File: config.mk
export PLATFORM = ihp-sg13g2
export DESIGN_NAME = regfile_sb_flat
export DESIGN_NICKNAME = d
export VERILOG_FILES = /design/src/rtl/regfile_pkg.sv /design/src/rtl/regfile_sb_if.sv /design/src/rtl/regfile_scoreboard.sv /design/src/rtl/regfile_sb.sv /design/src/flat_wrapper.sv
export SDC_FILE = /design/constraint.sdc
export NUM_CORES = 2
export LEC_CHECK = 0
export ABC_AREA = 1
export ABC_CLOCK_PERIOD_IN_PS = 36400
export BUFFER_PORTS_ARGS = -buffer_cell sg13g2_buf_1
export CAP_MARGIN = 20
export CORE_UTILIZATION = 60
export DETAILED_ROUTE_END_ITERATION = 12
export PLACE_DENSITY = 0.79
export SLEW_MARGIN = 5
export SYNTH_ARGS = -nofsm -noshare
export SYNTH_HDL_FRONTEND = slang
export SYNTH_HIERARCHICAL = 1
export SYNTH_SLANG_ARGS = --single-unit
File: constraint.sdc
create_clock -name clk -period 36.4 [get_ports clk]
set_input_delay 3.64 -clock clk [delete_from_list [all_inputs] [get_ports clk]]
set_output_delay 3.64 -clock clk [all_outputs]
set_load 0.05 [all_outputs]
File: src/rtl/regfile_pkg.sv
// regfile_pkg: shared constants and helpers for the register file slice.
//   DEFAULT_DATA_W - default register width in bits
//   DEFAULT_ADDR_W - default address width
//   depth_of()     - number of registers for a given address width
package regfile_pkg;

    localparam int DEFAULT_DATA_W = 32;
    localparam int DEFAULT_ADDR_W = 5;

    function automatic int depth_of(input int addr_w);
        return 1 << addr_w;
    endfunction

endpackage

File: src/rtl/regfile_sb_if.sv
// regfile_sb_if: bundles the decode/writeback side signals of regfile_sb.
//   master - decode/writeback side: drives D port, read addresses, reservations, flush
//   slave  - register file side: returns read data, busy flags and busy count
//
// There is no valid/ready pairing here: every request is a single-cycle strobe
// that is always accepted. D_En qualifies D_Addr/D on the clock edge, rsv_en
// qualifies rsv_addr, sb_flush is a one-cycle clear; S/T and the busy outputs
// are combinational responses to the addresses presented in the same cycle.
interface regfile_sb_if #(
    parameter int DATA_W = regfile_pkg::DEFAULT_DATA_W,
    parameter int ADDR_W = regfile_pkg::DEFAULT_ADDR_W
) ();

    logic              D_En;
    logic [ADDR_W-1:0] D_Addr;
    logic [DATA_W-1:0] D;
    logic [ADDR_W-1:0] S_Addr;
    logic [ADDR_W-1:0] T_Addr;
    logic [DATA_W-1:0] S;
    logic [DATA_W-1:0] T;
    logic              rsv_en;
    logic [ADDR_W-1:0] rsv_addr;
    logic              sb_flush;
    logic              S_busy;
    logic              T_busy;
    logic              hazard;
    logic [ADDR_W:0]   busy_cnt;

    modport master (
        output D_En, D_Addr, D, S_Addr, T_Addr, rsv_en, rsv_addr, sb_flush,
        input  S, T, S_busy, T_busy, hazard, busy_cnt
    );

    modport slave (
        input  D_En, D_Addr, D, S_Addr, T_Addr, rsv_en, rsv_addr, sb_flush,
        output S, T, S_busy, T_busy, hazard, busy_cnt
    );

endinterface

File: src/rtl/regfile_scoreboard.sv
// regfile_scoreboard: per-register busy bits plus a running count of busy registers.
//   clk, reset         - clock, asynchronous active-high reset
//   flush              - clear every busy bit (dominates clear and reserve)
//   clr_en, clr_addr   - writeback completion, clears the bit
//   rsv_en, rsv_addr   - decode reservation, sets the bit (wins over a same-address clear)
//   busy               - busy vector, bit 0 is never set
//   busy_cnt           - popcount of busy, maintained incrementally
module regfile_scoreboard #(
    parameter int ADDR_W = regfile_pkg::DEFAULT_ADDR_W,
    parameter int DEPTH  = regfile_pkg::depth_of(ADDR_W)
) (
    input  logic              clk,
    input  logic              reset,
    input  logic              flush,
    input  logic              clr_en,
    input  logic [ADDR_W-1:0] clr_addr,
    input  logic              rsv_en,
    input  logic [ADDR_W-1:0] rsv_addr,
    output logic [DEPTH-1:0]  busy,
    output logic [ADDR_W:0]   busy_cnt
);

    localparam int CNT_W = ADDR_W + 1;

    logic             set_bit;
    logic             clr_bit;
    logic             cnt_inc;
    logic             cnt_dec;
    logic [DEPTH-1:0] busy_next;

    always_comb begin
        set_bit   = rsv_en && (rsv_addr != '0);
        clr_bit   = clr_en && (clr_addr != '0);
        busy_next = busy;
        if (clr_bit) busy_next[clr_addr] = 1'b0;
        // Applied after the clear so a same-address reservation (newer producer) wins.
        if (set_bit) busy_next[rsv_addr] = 1'b1;
        // Net change of the count: a newly set bit adds one, a cleared bit subtracts
        // one unless the same bit is re-reserved in this cycle.
        cnt_inc = set_bit && !busy[rsv_addr];
        cnt_dec = clr_bit && busy[clr_addr] && !(set_bit && (rsv_addr == clr_addr));
    end

    always_ff @(posedge clk or posedge reset) begin
        if (reset) begin
            busy     <= '0;
            busy_cnt <= '0;
        end else if (flush) begin
            busy     <= '0;
            busy_cnt <= '0;
        end else begin
            busy <= busy_next;
            case ({cnt_inc, cnt_dec})
                2'b10:   busy_cnt <= busy_cnt + CNT_W'(1);
                2'b01:   busy_cnt <= busy_cnt - CNT_W'(1);
                default: busy_cnt <= busy_cnt;
            endcase
        end
    end

endmodule

File: src/rtl/regfile_sb.sv
// regfile_sb: 2-read / 1-write register file with optional write-to-read bypass
// and a busy scoreboard for read-after-write hazard detection.
//   clk, reset - clock, asynchronous active-high reset (clears data and busy state)
//   bus        - regfile_sb_if slave: D write port, S/T read ports, reservation,
//                flush, S_busy/T_busy/hazard and busy_cnt
// Parameters: DATA_W, ADDR_W, BYPASS (1 = forward same-cycle write data to S/T).
module regfile_sb #(
    parameter int DATA_W = regfile_pkg::DEFAULT_DATA_W,
    parameter int ADDR_W = regfile_pkg::DEFAULT_ADDR_W,
    parameter int BYPASS = 1
) (
    input logic         clk,
    input logic         reset,
    regfile_sb_if.slave bus
);

    import regfile_pkg::*;

    localparam int DEPTH = depth_of(ADDR_W);

    logic [DATA_W-1:0] mem [DEPTH];
    logic [DEPTH-1:0]  busy;
    logic              s_fwd;
    logic              t_fwd;

    // Register 0 is never written, so mem[0] stays at its reset value of zero.
    always_ff @(posedge clk or posedge reset) begin
        if (reset) begin
            for (int i = 0; i < DEPTH; i++) mem[i] <= '0;
        end else if (bus.D_En && (bus.D_Addr != '0)) begin
            mem[bus.D_Addr] <= bus.D;
        end
    end

    // A port forwards when the write in flight this cycle targets its nonzero address.
    always_comb begin
        s_fwd = (BYPASS != 0) && bus.D_En && (bus.D_Addr == bus.S_Addr) && (bus.S_Addr != '0);
        t_fwd = (BYPASS != 0) && bus.D_En && (bus.D_Addr == bus.T_Addr) && (bus.T_Addr != '0);
    end

    always_comb begin
        bus.S = '0;
        if (s_fwd)                    bus.S = bus.D;
        else if (bus.S_Addr != '0)    bus.S = mem[bus.S_Addr];
        bus.T = '0;
        if (t_fwd)                    bus.T = bus.D;
        else if (bus.T_Addr != '0)    bus.T = mem[bus.T_Addr];
    end

    regfile_scoreboard #(
        .ADDR_W (ADDR_W),
        .DEPTH  (DEPTH)
    ) u_scoreboard (
        .clk      (clk),
        .reset    (reset),
        .flush    (bus.sb_flush),
        .clr_en   (bus.D_En),
        .clr_addr (bus.D_Addr),
        .rsv_en   (bus.rsv_en),
        .rsv_addr (bus.rsv_addr),
        .busy     (busy),
        .busy_cnt (bus.busy_cnt)
    );

    // A forwarded operand is no longer a hazard even though its bit clears only at the edge.
    always_comb begin
        bus.S_busy = busy[bus.S_Addr] && (bus.S_Addr != '0) && !s_fwd;
        bus.T_busy = busy[bus.T_Addr] && (bus.T_Addr != '0) && !t_fwd;
        bus.hazard = bus.S_busy || bus.T_busy;
    end

endmodule

File: src/flat_wrapper.sv
// flat-port wrapper written by rule: the top's interface ports become plain ports
module regfile_sb_flat import regfile_pkg::*;
#(
    parameter int DATA_W = regfile_pkg::DEFAULT_DATA_W,
    parameter int ADDR_W = regfile_pkg::DEFAULT_ADDR_W,
    parameter int BYPASS = 1
)
  (clk, reset, bus_D_En, bus_D_Addr, bus_D, bus_S_Addr, bus_T_Addr, bus_rsv_en, bus_rsv_addr, bus_sb_flush, bus_S, bus_T, bus_S_busy, bus_T_busy, bus_hazard, bus_busy_cnt);
  regfile_sb_if #(.DATA_W(DATA_W), .ADDR_W(ADDR_W)) bus_i ();
  input logic clk;
  input logic reset;
  input wire logic [$bits(bus_i.D_En)-1:0] bus_D_En;
  input wire logic [$bits(bus_i.D_Addr)-1:0] bus_D_Addr;
  input wire logic [$bits(bus_i.D)-1:0] bus_D;
  input wire logic [$bits(bus_i.S_Addr)-1:0] bus_S_Addr;
  input wire logic [$bits(bus_i.T_Addr)-1:0] bus_T_Addr;
  input wire logic [$bits(bus_i.rsv_en)-1:0] bus_rsv_en;
  input wire logic [$bits(bus_i.rsv_addr)-1:0] bus_rsv_addr;
  input wire logic [$bits(bus_i.sb_flush)-1:0] bus_sb_flush;
  output wire logic [$bits(bus_i.S)-1:0] bus_S;
  output wire logic [$bits(bus_i.T)-1:0] bus_T;
  output wire logic [$bits(bus_i.S_busy)-1:0] bus_S_busy;
  output wire logic [$bits(bus_i.T_busy)-1:0] bus_T_busy;
  output wire logic [$bits(bus_i.hazard)-1:0] bus_hazard;
  output wire logic [$bits(bus_i.busy_cnt)-1:0] bus_busy_cnt;
  assign bus_i.D_En = bus_D_En;
  assign bus_i.D_Addr = bus_D_Addr;
  assign bus_i.D = bus_D;
  assign bus_i.S_Addr = bus_S_Addr;
  assign bus_i.T_Addr = bus_T_Addr;
  assign bus_i.rsv_en = bus_rsv_en;
  assign bus_i.rsv_addr = bus_rsv_addr;
  assign bus_i.sb_flush = bus_sb_flush;
  assign bus_S = bus_i.S;
  assign bus_T = bus_i.T;
  assign bus_S_busy = bus_i.S_busy;
  assign bus_T_busy = bus_i.T_busy;
  assign bus_hazard = bus_i.hazard;
  assign bus_busy_cnt = bus_i.busy_cnt;
  regfile_sb #(.DATA_W(DATA_W), .ADDR_W(ADDR_W), .BYPASS(BYPASS)) u_core (.clk(clk), .reset(reset), .bus(bus_i));
endmodule
File: ihp-sg13g2_excerpts/config.mk
# Excerpt of ihp-sg13g2/config.mk
# The design's config.mk overrides what is set with ?=.
export DONT_USE_CELLS += \
sg13g2_lgcp_1 \
sg13g2_sighold \
sg13g2_slgcp_1 \
sg13g2_dfrbp_2
export IO_PLACER_V ?= Metal2
export IO_PLACER_H ?= Metal3
export MIN_ROUTING_LAYER    ?= Metal2
export MAX_ROUTING_LAYER    ?= Metal5
File: ihp-sg13g2_excerpts/tech.lef
# Excerpt of ihp-sg13g2/lef/sg13g2_tech.lef
LAYER Metal2
  TYPE ROUTING ;
  DIRECTION VERTICAL ;
  PITCH 0.48 ;
  WIDTH 0.20 ;
END Metal2
LAYER Metal3
  TYPE ROUTING ;
  DIRECTION HORIZONTAL ;
  PITCH 0.42 ;
  WIDTH 0.20 ;
END Metal3
LAYER Metal4
  TYPE ROUTING ;
  DIRECTION VERTICAL ;
  PITCH 0.48 ;
  WIDTH 0.20 ;
END Metal4
LAYER Metal5
  TYPE ROUTING ;
  DIRECTION HORIZONTAL ;
  PITCH 0.42 ;
  WIDTH 0.20 ;
END Metal5
# Excerpt of ihp-sg13g2/lef/sg13g2_stdcell.lef
SITE CoreSite
  CLASS CORE ;
  SIZE 0.48 BY 3.78 ;
END CoreSite
File: ihp-sg13g2_excerpts/setRC.tcl
# Excerpt of ihp-sg13g2/setRC.tcl
# kohm/um and pF/um, for estimates until the routed wires are extracted.
set_layer_rc -layer Metal2 -resistance 2.53519E-03 -capacitance 1.69121E-04
set_layer_rc -layer Metal3 -resistance 1.54329E-03 -capacitance 1.82832E-04
set_layer_rc -layer Metal4 -resistance 6.31424E-04 -capacitance 1.66454E-04
set_layer_rc -layer Metal5 -resistance 6.84051E-04 -capacitance 8.57431E-05
set_wire_rc -signal -resistance 2.07259E-03 -capacitance 1.73072E-04
set_wire_rc -clock -resistance 2.48603E-03 -capacitance 1.44812E-04
File: ihp-sg13g2_excerpts/cells.lib
/* Parts of the Liberty data used for synthesis and timing (excerpt, values as in the source).
   Cells: for some kinds of gate, the type with the most total area after synthesis. It also covers
   part of the worst setup path after synthesis. Some of that path's arcs have their delay table,
   with only the index points near the path's slews and loads. Of an arc's conditions, only those
   that set its delay on the path are kept. Further tables are examples, with their first few index
   points only. Other cells, attributes and tables are omitted. */
/* ihp-sg13g2/lib/sg13g2_stdcell_typ_1p20V_25C.lib */
library (sg13g2_stdcell_typ_1p20V_25C) {
  delay_model : table_lookup;
  capacitive_load_unit (1,pf);
  leakage_power_unit : "1pW";
  time_unit : "1ns";
  voltage_unit : "1V";
  nom_temperature : 25;
  nom_voltage : 1.2;
  operating_conditions (sg13g2_stdcell_typ_1p20V_25C) {
    process : 1;
    temperature : 25;
    voltage : 1.2;
  }
  lu_table_template (TIMING_DELAY_7x7ds1) {
    variable_1 : input_net_transition;
    variable_2 : total_output_net_capacitance;
  }
  power_lut_template (passive_POWER_7x1ds1) {
    variable_1 : input_transition_time;
  }
  cell (sg13g2_a22oi_1) {
    area : 10.8486;
    pin (Y) {
      direction : "output";
      function : "!((A1*A2)+(B1*B2))";
      timing () {
        related_pin : "B2";
        timing_sense : negative_unate;
        timing_type : combinational;
        when : "(A1 * !A2)";
        cell_rise (TIMING_DELAY_7x7ds1) {
          index_1 ("0.0186, 0.0966");
          index_2 ("0.001, 0.0234");
          values ( \
            "0.0488768, 0.181292", \
            "0.0767183, 0.216653" \
          );
        }
      }
    }
    pin (A1) {
      direction : "input";
      capacitance : 0.00310361;
      rise_capacitance : 0.00308057;
      fall_capacitance : 0.00312665;
    }
    pin (A2) {
      direction : "input";
      capacitance : 0.00309569;
      rise_capacitance : 0.00314706;
      fall_capacitance : 0.00304433;
    }
    pin (B1) {
      direction : "input";
      capacitance : 0.00303787;
      rise_capacitance : 0.00317505;
      fall_capacitance : 0.0029007;
    }
    pin (B2) {
      direction : "input";
      capacitance : 0.00301539;
      rise_capacitance : 0.00307879;
      fall_capacitance : 0.002952;
    }
  }
  cell (sg13g2_buf_8) {
    area : 23.5872;
    pin (X) {
      direction : "output";
      function : "A";
      timing () {
        related_pin : "A";
        timing_sense : positive_unate;
        timing_type : combinational;
        cell_fall (TIMING_DELAY_7x7ds1) {
          index_1 ("0.0186, 0.0966");
          index_2 ("0.001, 0.1872, 0.312");
          values ( \
            "0.0630408, 0.128584, 0.164302", \
            "0.100198, 0.166951, 0.202729" \
          );
        }
      }
    }
    pin (A) {
      direction : "input";
      capacitance : 0.00856578;
      rise_capacitance : 0.00870885;
      fall_capacitance : 0.00842272;
    }
  }
  cell (sg13g2_dfrbpq_1) {
    area : 48.9888;
    cell_leakage_power : 510.516;
    pin (Q) {
      direction : "output";
      function : "IQ";
    }
    pin (CLK) {
      direction : "input";
      capacitance : 0.00276968;
      rise_capacitance : 0.00296935;
      fall_capacitance : 0.00253673;
      internal_power () {
        rise_power (passive_POWER_7x1ds1) {
          index_1 ("0.0186, 0.0966");
          values ( \
            "0.0110468, 0.0106605" \
          );
        }
      }
    }
    pin (D) {
      direction : "input";
      capacitance : 0.00141962;
      rise_capacitance : 0.00140953;
      fall_capacitance : 0.00142972;
    }
    pin (RESET_B) {
      direction : "input";
      capacitance : 0.00508666;
      rise_capacitance : 0.00509659;
      fall_capacitance : 0.00507838;
    }
    ff (IQ,IQN) {
      clear : "RESET_B'";
      clocked_on : "CLK";
      next_state : "D";
    }
  }
  cell (sg13g2_inv_4) {
    area : 10.8864;
    pin (Y) {
      direction : "output";
      function : "!(A)";
      timing () {
        related_pin : "A";
        timing_sense : negative_unate;
        timing_type : combinational;
        cell_rise (TIMING_DELAY_7x7ds1) {
          index_1 ("0.0186, 0.0966, 0.174");
          index_2 ("0.001, 0.0936, 0.156");
          values ( \
            "0.01671, 0.0844096, 0.127816", \
            "0.031066, 0.126824, 0.17191", \
            "0.0379709, 0.16034, 0.210845" \
          );
        }
      }
    }
    pin (A) {
      direction : "input";
      capacitance : 0.0112211;
      rise_capacitance : 0.0114223;
      fall_capacitance : 0.0110198;
    }
  }
  cell (sg13g2_nand2_1) {
    area : 7.2576;
    cell_leakage_power : 81.2456;
    pin (Y) {
      direction : "output";
      function : "!(A*B)";
      timing () {
        related_pin : "A";
        timing_sense : negative_unate;
        timing_type : combinational;
        cell_fall (TIMING_DELAY_7x7ds1) {
          index_1 ("0.0186, 0.0966");
          index_2 ("0.039, 0.0648");
          values ( \
            "0.187883, 0.29313", \
            "0.230177, 0.335584" \
          );
        }
      }
    }
    pin (A) {
      direction : "input";
      capacitance : 0.00288593;
      rise_capacitance : 0.00292764;
      fall_capacitance : 0.00284422;
    }
    pin (B) {
      direction : "input";
      capacitance : 0.00297812;
      rise_capacitance : 0.00309603;
      fall_capacitance : 0.0028602;
    }
  }
  cell (sg13g2_nor2_2) {
    area : 10.8864;
    pin (Y) {
      direction : "output";
      function : "!(A+B)";
      timing () {
        related_pin : "B";
        timing_sense : negative_unate;
        timing_type : combinational;
        cell_fall (TIMING_DELAY_7x7ds1) {
          index_1 ("0.0186, 0.0966");
          index_2 ("0.001, 0.0234, 0.039");
          values ( \
            "0.0197571, 0.0476104, 0.0650549", \
            "0.0386333, 0.0870498, 0.10944" \
          );
        }
      }
    }
    pin (A) {
      direction : "input";
      capacitance : 0.00580332;
      rise_capacitance : 0.0057576;
      fall_capacitance : 0.00584904;
    }
    pin (B) {
      direction : "input";
      capacitance : 0.00560432;
      rise_capacitance : 0.00575112;
      fall_capacitance : 0.00545751;
    }
  }
  cell (sg13g2_o21ai_1) {
    area : 9.072;
    cell_leakage_power : 126.64;
    pin (Y) {
      direction : "output";
      function : "!((A1+A2)*B1)";
    }
    pin (A1) {
      direction : "input";
      capacitance : 0.00337155;
      rise_capacitance : 0.00346418;
      fall_capacitance : 0.00327892;
    }
    pin (A2) {
      direction : "input";
      capacitance : 0.0033406;
      rise_capacitance : 0.00352754;
      fall_capacitance : 0.00315366;
    }
    pin (B1) {
      direction : "input";
      capacitance : 0.00320963;
      rise_capacitance : 0.00329962;
      fall_capacitance : 0.00311964;
    }
  }
}
The excerpt's cells in the synthesized netlist
{"cell_type": "dfrbpq_1", "n": 1030, "total_area_um2": 50458.5}
{"cell_type": "nand2_1", "n": 2248, "total_area_um2": 16315.1}
{"cell_type": "o21ai_1", "n": 1662, "total_area_um2": 15077.7}
{"cell_type": "buf_8", "n": 150, "total_area_um2": 3538.1}
{"cell_type": "a22oi_1", "n": 112, "total_area_um2": 1215.0}
{"cell_type": "nor2_2", "n": 34, "total_area_um2": 370.1}
{"cell_type": "inv_4", "n": 9, "total_area_um2": 98.0}
{"cell_type": "types not in the excerpt (25)", "n": 3144, "total_area_um2": 27972.6}
{"cell_type": "all cells", "n": 8389, "total_area_um2": 115045.1}

Slew, load and delay along the worst setup path after synthesis
No wires, ideal clock.
{"block": "synth_path_start", "kind": "input to output", "port_arrival_ns": 3.6400}
{"cell_type": "buf_8", "arc": "A to X", "edges": "fall to fall", "in_slew_ns": 0.0000, "load_pF": 0.0362, "cell_delay_ns": 0.0665}
{"cell_type": "inv_4", "arc": "A to Y", "edges": "fall to rise", "in_slew_ns": 0.0284, "load_pF": 0.0087, "cell_delay_ns": 0.0244}
{"cell_type": "buf_8", "arc": "A to X", "edges": "rise to rise", "in_slew_ns": 0.0184, "load_pF": 0.0424, "cell_delay_ns": 0.0720}
{"cell_type": "nor2_2", "arc": "B to Y", "edges": "rise to fall", "in_slew_ns": 0.0343, "load_pF": 0.0084, "cell_delay_ns": 0.0342}
{"cell_type": "buf_8", "arc": "A to X", "edges": "fall to fall", "in_slew_ns": 0.0250, "load_pF": 0.0456, "cell_delay_ns": 0.0818}
{"cell_type": "buf_16", "arc": "A to X", "edges": "fall to fall", "in_slew_ns": 0.0326, "load_pF": 0.0820, "cell_delay_ns": 0.0842}
{"cell_type": "buf_16", "arc": "A to X", "edges": "fall to fall", "in_slew_ns": 0.0316, "load_pF": 0.0453, "cell_delay_ns": 0.0772}
{"cell_type": "buf_8", "arc": "A to X", "edges": "fall to fall", "in_slew_ns": 0.0248, "load_pF": 0.0289, "cell_delay_ns": 0.0758}
{"cell_type": "a22oi_1", "arc": "B2 to Y", "edges": "fall to rise", "in_slew_ns": 0.0266, "load_pF": 0.0029, "cell_delay_ns": 0.0631}
{"cell_type": "nand3_1", "arc": "A to Y", "edges": "rise to fall", "in_slew_ns": 0.0670, "load_pF": 0.0028, "cell_delay_ns": 0.0716}
{"cell_type": "nand3_1", "arc": "A to Y", "edges": "fall to rise", "in_slew_ns": 0.0569, "load_pF": 0.0031, "cell_delay_ns": 0.0442}
{"cell_type": "nand3_1", "arc": "B to Y", "edges": "rise to fall", "in_slew_ns": 0.0477, "load_pF": 0.0029, "cell_delay_ns": 0.0745}
{"cell_type": "nand2_1", "arc": "B to Y", "edges": "fall to rise", "in_slew_ns": 0.0523, "load_pF": 0.0029, "cell_delay_ns": 0.0437}
{"cell_type": "nand2_1", "arc": "A to Y", "edges": "rise to fall", "in_slew_ns": 0.0322, "load_pF": 0.0500, "cell_delay_ns": 0.2401}
{"block": "synth_capture", "arrival_ns": 4.6934, "required_ns": 32.7600, "setup_slack_ns": 28.0666}

==> flow_summary_export.csv <==
group,metric,value,unit
worst_setup_path,max_stage_delay,210,ps
clocking,clk_pin_slew,20,ps
placement,hpwl,242,mm
sta,slew_viol_final,0,
worst_setup_path,cp.arrival,6980,ps
detailed_routing,via_per_inst,7.24,
worst_setup_path,critical_path_class,"in2out",
global_routing,grt-ovfl-total,0,
synth,seq_area_frac_synth,43.9,%
clocking,cts_tree,"built",
sta,max_freq,94.1,MHz
clocking,postCtsHoldBufs,0,
sta,drv_fanout,1,
floorplan,die_y,473,µm
sta,relSlewSlack,66.8,%
layout,layout.nets,9197,
clocking,cts_root_buf,"buf_16",
floorplan,ios,130,
synth,syn-cell-area,115000,µm²
synth,synth_ff_type,"dfrbpq_1",
detailed_routing,drc,0,
run_status,failed_checks,"fanout limit",
floorplan,taps,0,
pwr,power_density,27.8,nW/µm²
clocking,clk_path_buf_depth,4,
detailed_routing,ant_nets,0,
sta,hold_slack,288,ps
floorplan,rows,115,
clocking,h-tree-depth,5,
sta,setup_tns,0,ps
worst_setup_path,path_buf_inv,15,
global_routing,grt_pass1_vias,60200,
sta,fin_skew,3.14,ps
detailed_routing,firstDrtPassIters,5,
synth,synth_nets,8446,
sta,period_share,29.2,%
synth,muxShareOfSynthArea,0.0946,%
synth,yosys.area_share.simple,24.3,%
worst_setup_path,critPathRequiredTime,32760,ps
sta,hold_viol,0,
clocking,post-cts-setup-buffers,0,
sta,rsz0062_at_grt,"no",
synth,yosysMostFrequentCell,"nand2_1",
pwr,ir_drop,0.887,mV
clocking,clock-sinks,1030,
layout,final-seq-area,50500,µm²
worst_setup_path,end_kind,"primary output",
detailed_routing,drt_iter0_drc,6978,
global_routing,grt_pass1_wl,466,mm
synth,synth_commonest_cells,"nand2_1 (2,248), o21ai_1 (1,662), dfrbpq_1 (1,030), a21oi_1 (674), nand3_1 (576)",
synth,synth_cell_types,32,
hold_path,hold_class,"reg2reg",
synth,yosys_warnings,5,
detailed_routing,via_count,66200,
run_status,outcome,"finished, violations left",
worst_setup_path,r2r_start,"u_core/u_scoreboard/busy[27]",
global_routing,antenna_found_initial,0,
clocking,numCtsBuffers,178,
clocking,clkLatencyLatePin,420,ps
floorplan,coreArea,190000,µm²
sta,tightestPinTransition,833,ps
layout,stdcell_count,9140,
sta,fin_crit,10620,ps
job,max_cap_viol_count,0,
floorplan,dieArea,224000,µm²
layout,area_delta_synth_final,6.17,%
floorplan,fp.dieW,473,µm
layout,drive_gt1_share,2.98,%
clocking,cts_resized,0,
layout,design_area,122000,µm²
worst_setup_path,crit_start,"bus_T_Addr[2]",
synth,ys_ff_latch,1030,
floorplan,start_util,60.5,%
worst_setup_path,slowest_stage,"buf_1",
layout,multiInputGateArea,50800,µm²
detailed_routing,wl_per_cell,34.9,µm
synth,synth_compound_area_share,19.6,%
worst_setup_path,path_max_fanout,8,
sta,setup_violations,0,
worst_setup_path,path_common_cell,"buf_1",
synth,syn_area_per_cell,13.7,µm²
synth,yosysTopAreaCellShare,43.9,%
pwr,finalPower,3.40,mW
worst_setup_path,path_delay_family,"buffers and inverters",
synth,synthCells,8389,
synth,synth_comb_area_leader,"simple AND/OR/NAND/NOR gates",
synth,yosys-top-cells-area,"dfrbpq_1 (44%), nand2_1 (14%), o21ai_1 (13%), a21oi_1 (5.3%), nand3_1 (4.5%)",
layout,n_fill_cell,9741,
placement,io_buffers,129,
layout,num_antenna_cells,0,
placement,place_area,114000,µm²
global_routing,grt_max_degree,17,
worst_setup_path,cp_cell_sequence,"buf_1 -> inv_2 -> buf_1 -> buf_1 -> buf_1 -> buf_1 -> buf_1 -> buf_1 -> buf_1 -> buf_1 -> buf_1 -> buf_1 -> buf_1 -> buf_1 -> a21oi_1 -> o21ai_1 -> nand2_1 -> nand2_1 -> nand2_1 -> nand2_1 -> nand3_1 -> nand2_1 -> nand2_1 -> buf_1",
hold_path,min_from,"u_core/mem[62]",
pwr,leakagePower,4940,nW
detailed_routing,drt-total-wl,319,mm
placement,gp_congestion,0.580,
placement,placed_cells,8960,
synth,yosys.area.top_type,"dfrbpq_1",
synth,synth-xor-area-share,0.189,%
worst_setup_path,start_kind,"input pin",
global_routing,grt_usage,17.8,%
-- cell type report --
cell class,count,area share (%)
Clock inverter,1,0.00594
Inverter,543,2.53
Timing Repair Buffer,1333,7.92
Clock buffer,179,6.65
Sequential cell,1030,41.3
Multi-Input combinational cell,6054,41.6
-- final timing paths --
kind                       cells past startpoint                               to  slack, ps
min reg2reg                                    2                   u_core/mem[62]        290
min in group asynchronous                      2     u_core/u_scoreboard/busy[22]       3560
max reg2reg                                   18  u_core/u_scoreboard/busy_cnt[5]      34660
min                                            2                   u_core/mem[62]        290
max                                           24                        bus_T[26]      25780
max in group asynchronous                     12                   u_core/mem[22]      29960
-- layout by cell type, fill, tap and decap left out, drive strengths merged --
cell	Yosys	layout
inv	543	544
nor2	373	373
a21oi	682	682
nand4	8	8
nand2	2258	2258
xor2	8	8
buf	762	1512
nor4	1	1
nand3	576	576
a22oi	112	112
dfrbpq	1030	1030
and2	2	2
nor3	110	110
mux2	6	6
nor2b	54	54
nand3b	3	3
xnor2	7	7
nand2b	192	192
o21ai	1662	1662
-- stage by stage --
stage	utilization, %	setup slack [ps]
after floorplan	-	15940
after global placement	60.0	26080
after detailed placement	60.0	25970
after CTS	64.3	25920
after global routing	64.3	25650
final	64.3	25780
-- where the power goes --
group	switching (mW)	internal (mW)
clock	0.364	0.716
combinational	0.274	0.141
sequential	0.103	1.80
total	0.740	2.65
-- state kept, by name, indices dropped and copies added (netlist names) --
name / flops
u_core/u_scoreboard/busy: 32
u_core/mem: 992
u_core/u_scoreboard/busy_cnt: 6
-- per-layer routing --
| metal | track usage, % | vias to the layer above | wire length (µm) |
|---|---|---|---|
| Metal1 | - | 29900 | - |
| Metal2 | 40.2 | 30800 | 130000 |
| Metal3 | 29.5 | 5151 | 146000 |
| Metal4 | 2.24 | 270 | 39200 |
| Metal5 | 0.440 | - | 3980 |
-- tightest hold or removal path: stages (launching register included) --
cell,delay (ps)
dfrbpq_1,170
nand2_1,40
o21ai_1,40
-- logic make-up (layout without fill, tap and decap cells) --
logic type,after synthesis,after routing
buffers and inverters,1305,2056
xor gates and xnor gates,15,15
AOI/OAI and AO/OA,2456,2456
DFF,1030,1030
muxes,6,6
and+or+nand+nor,3577,3577
No activity file was read; power rests on OpenSTA's default activity.
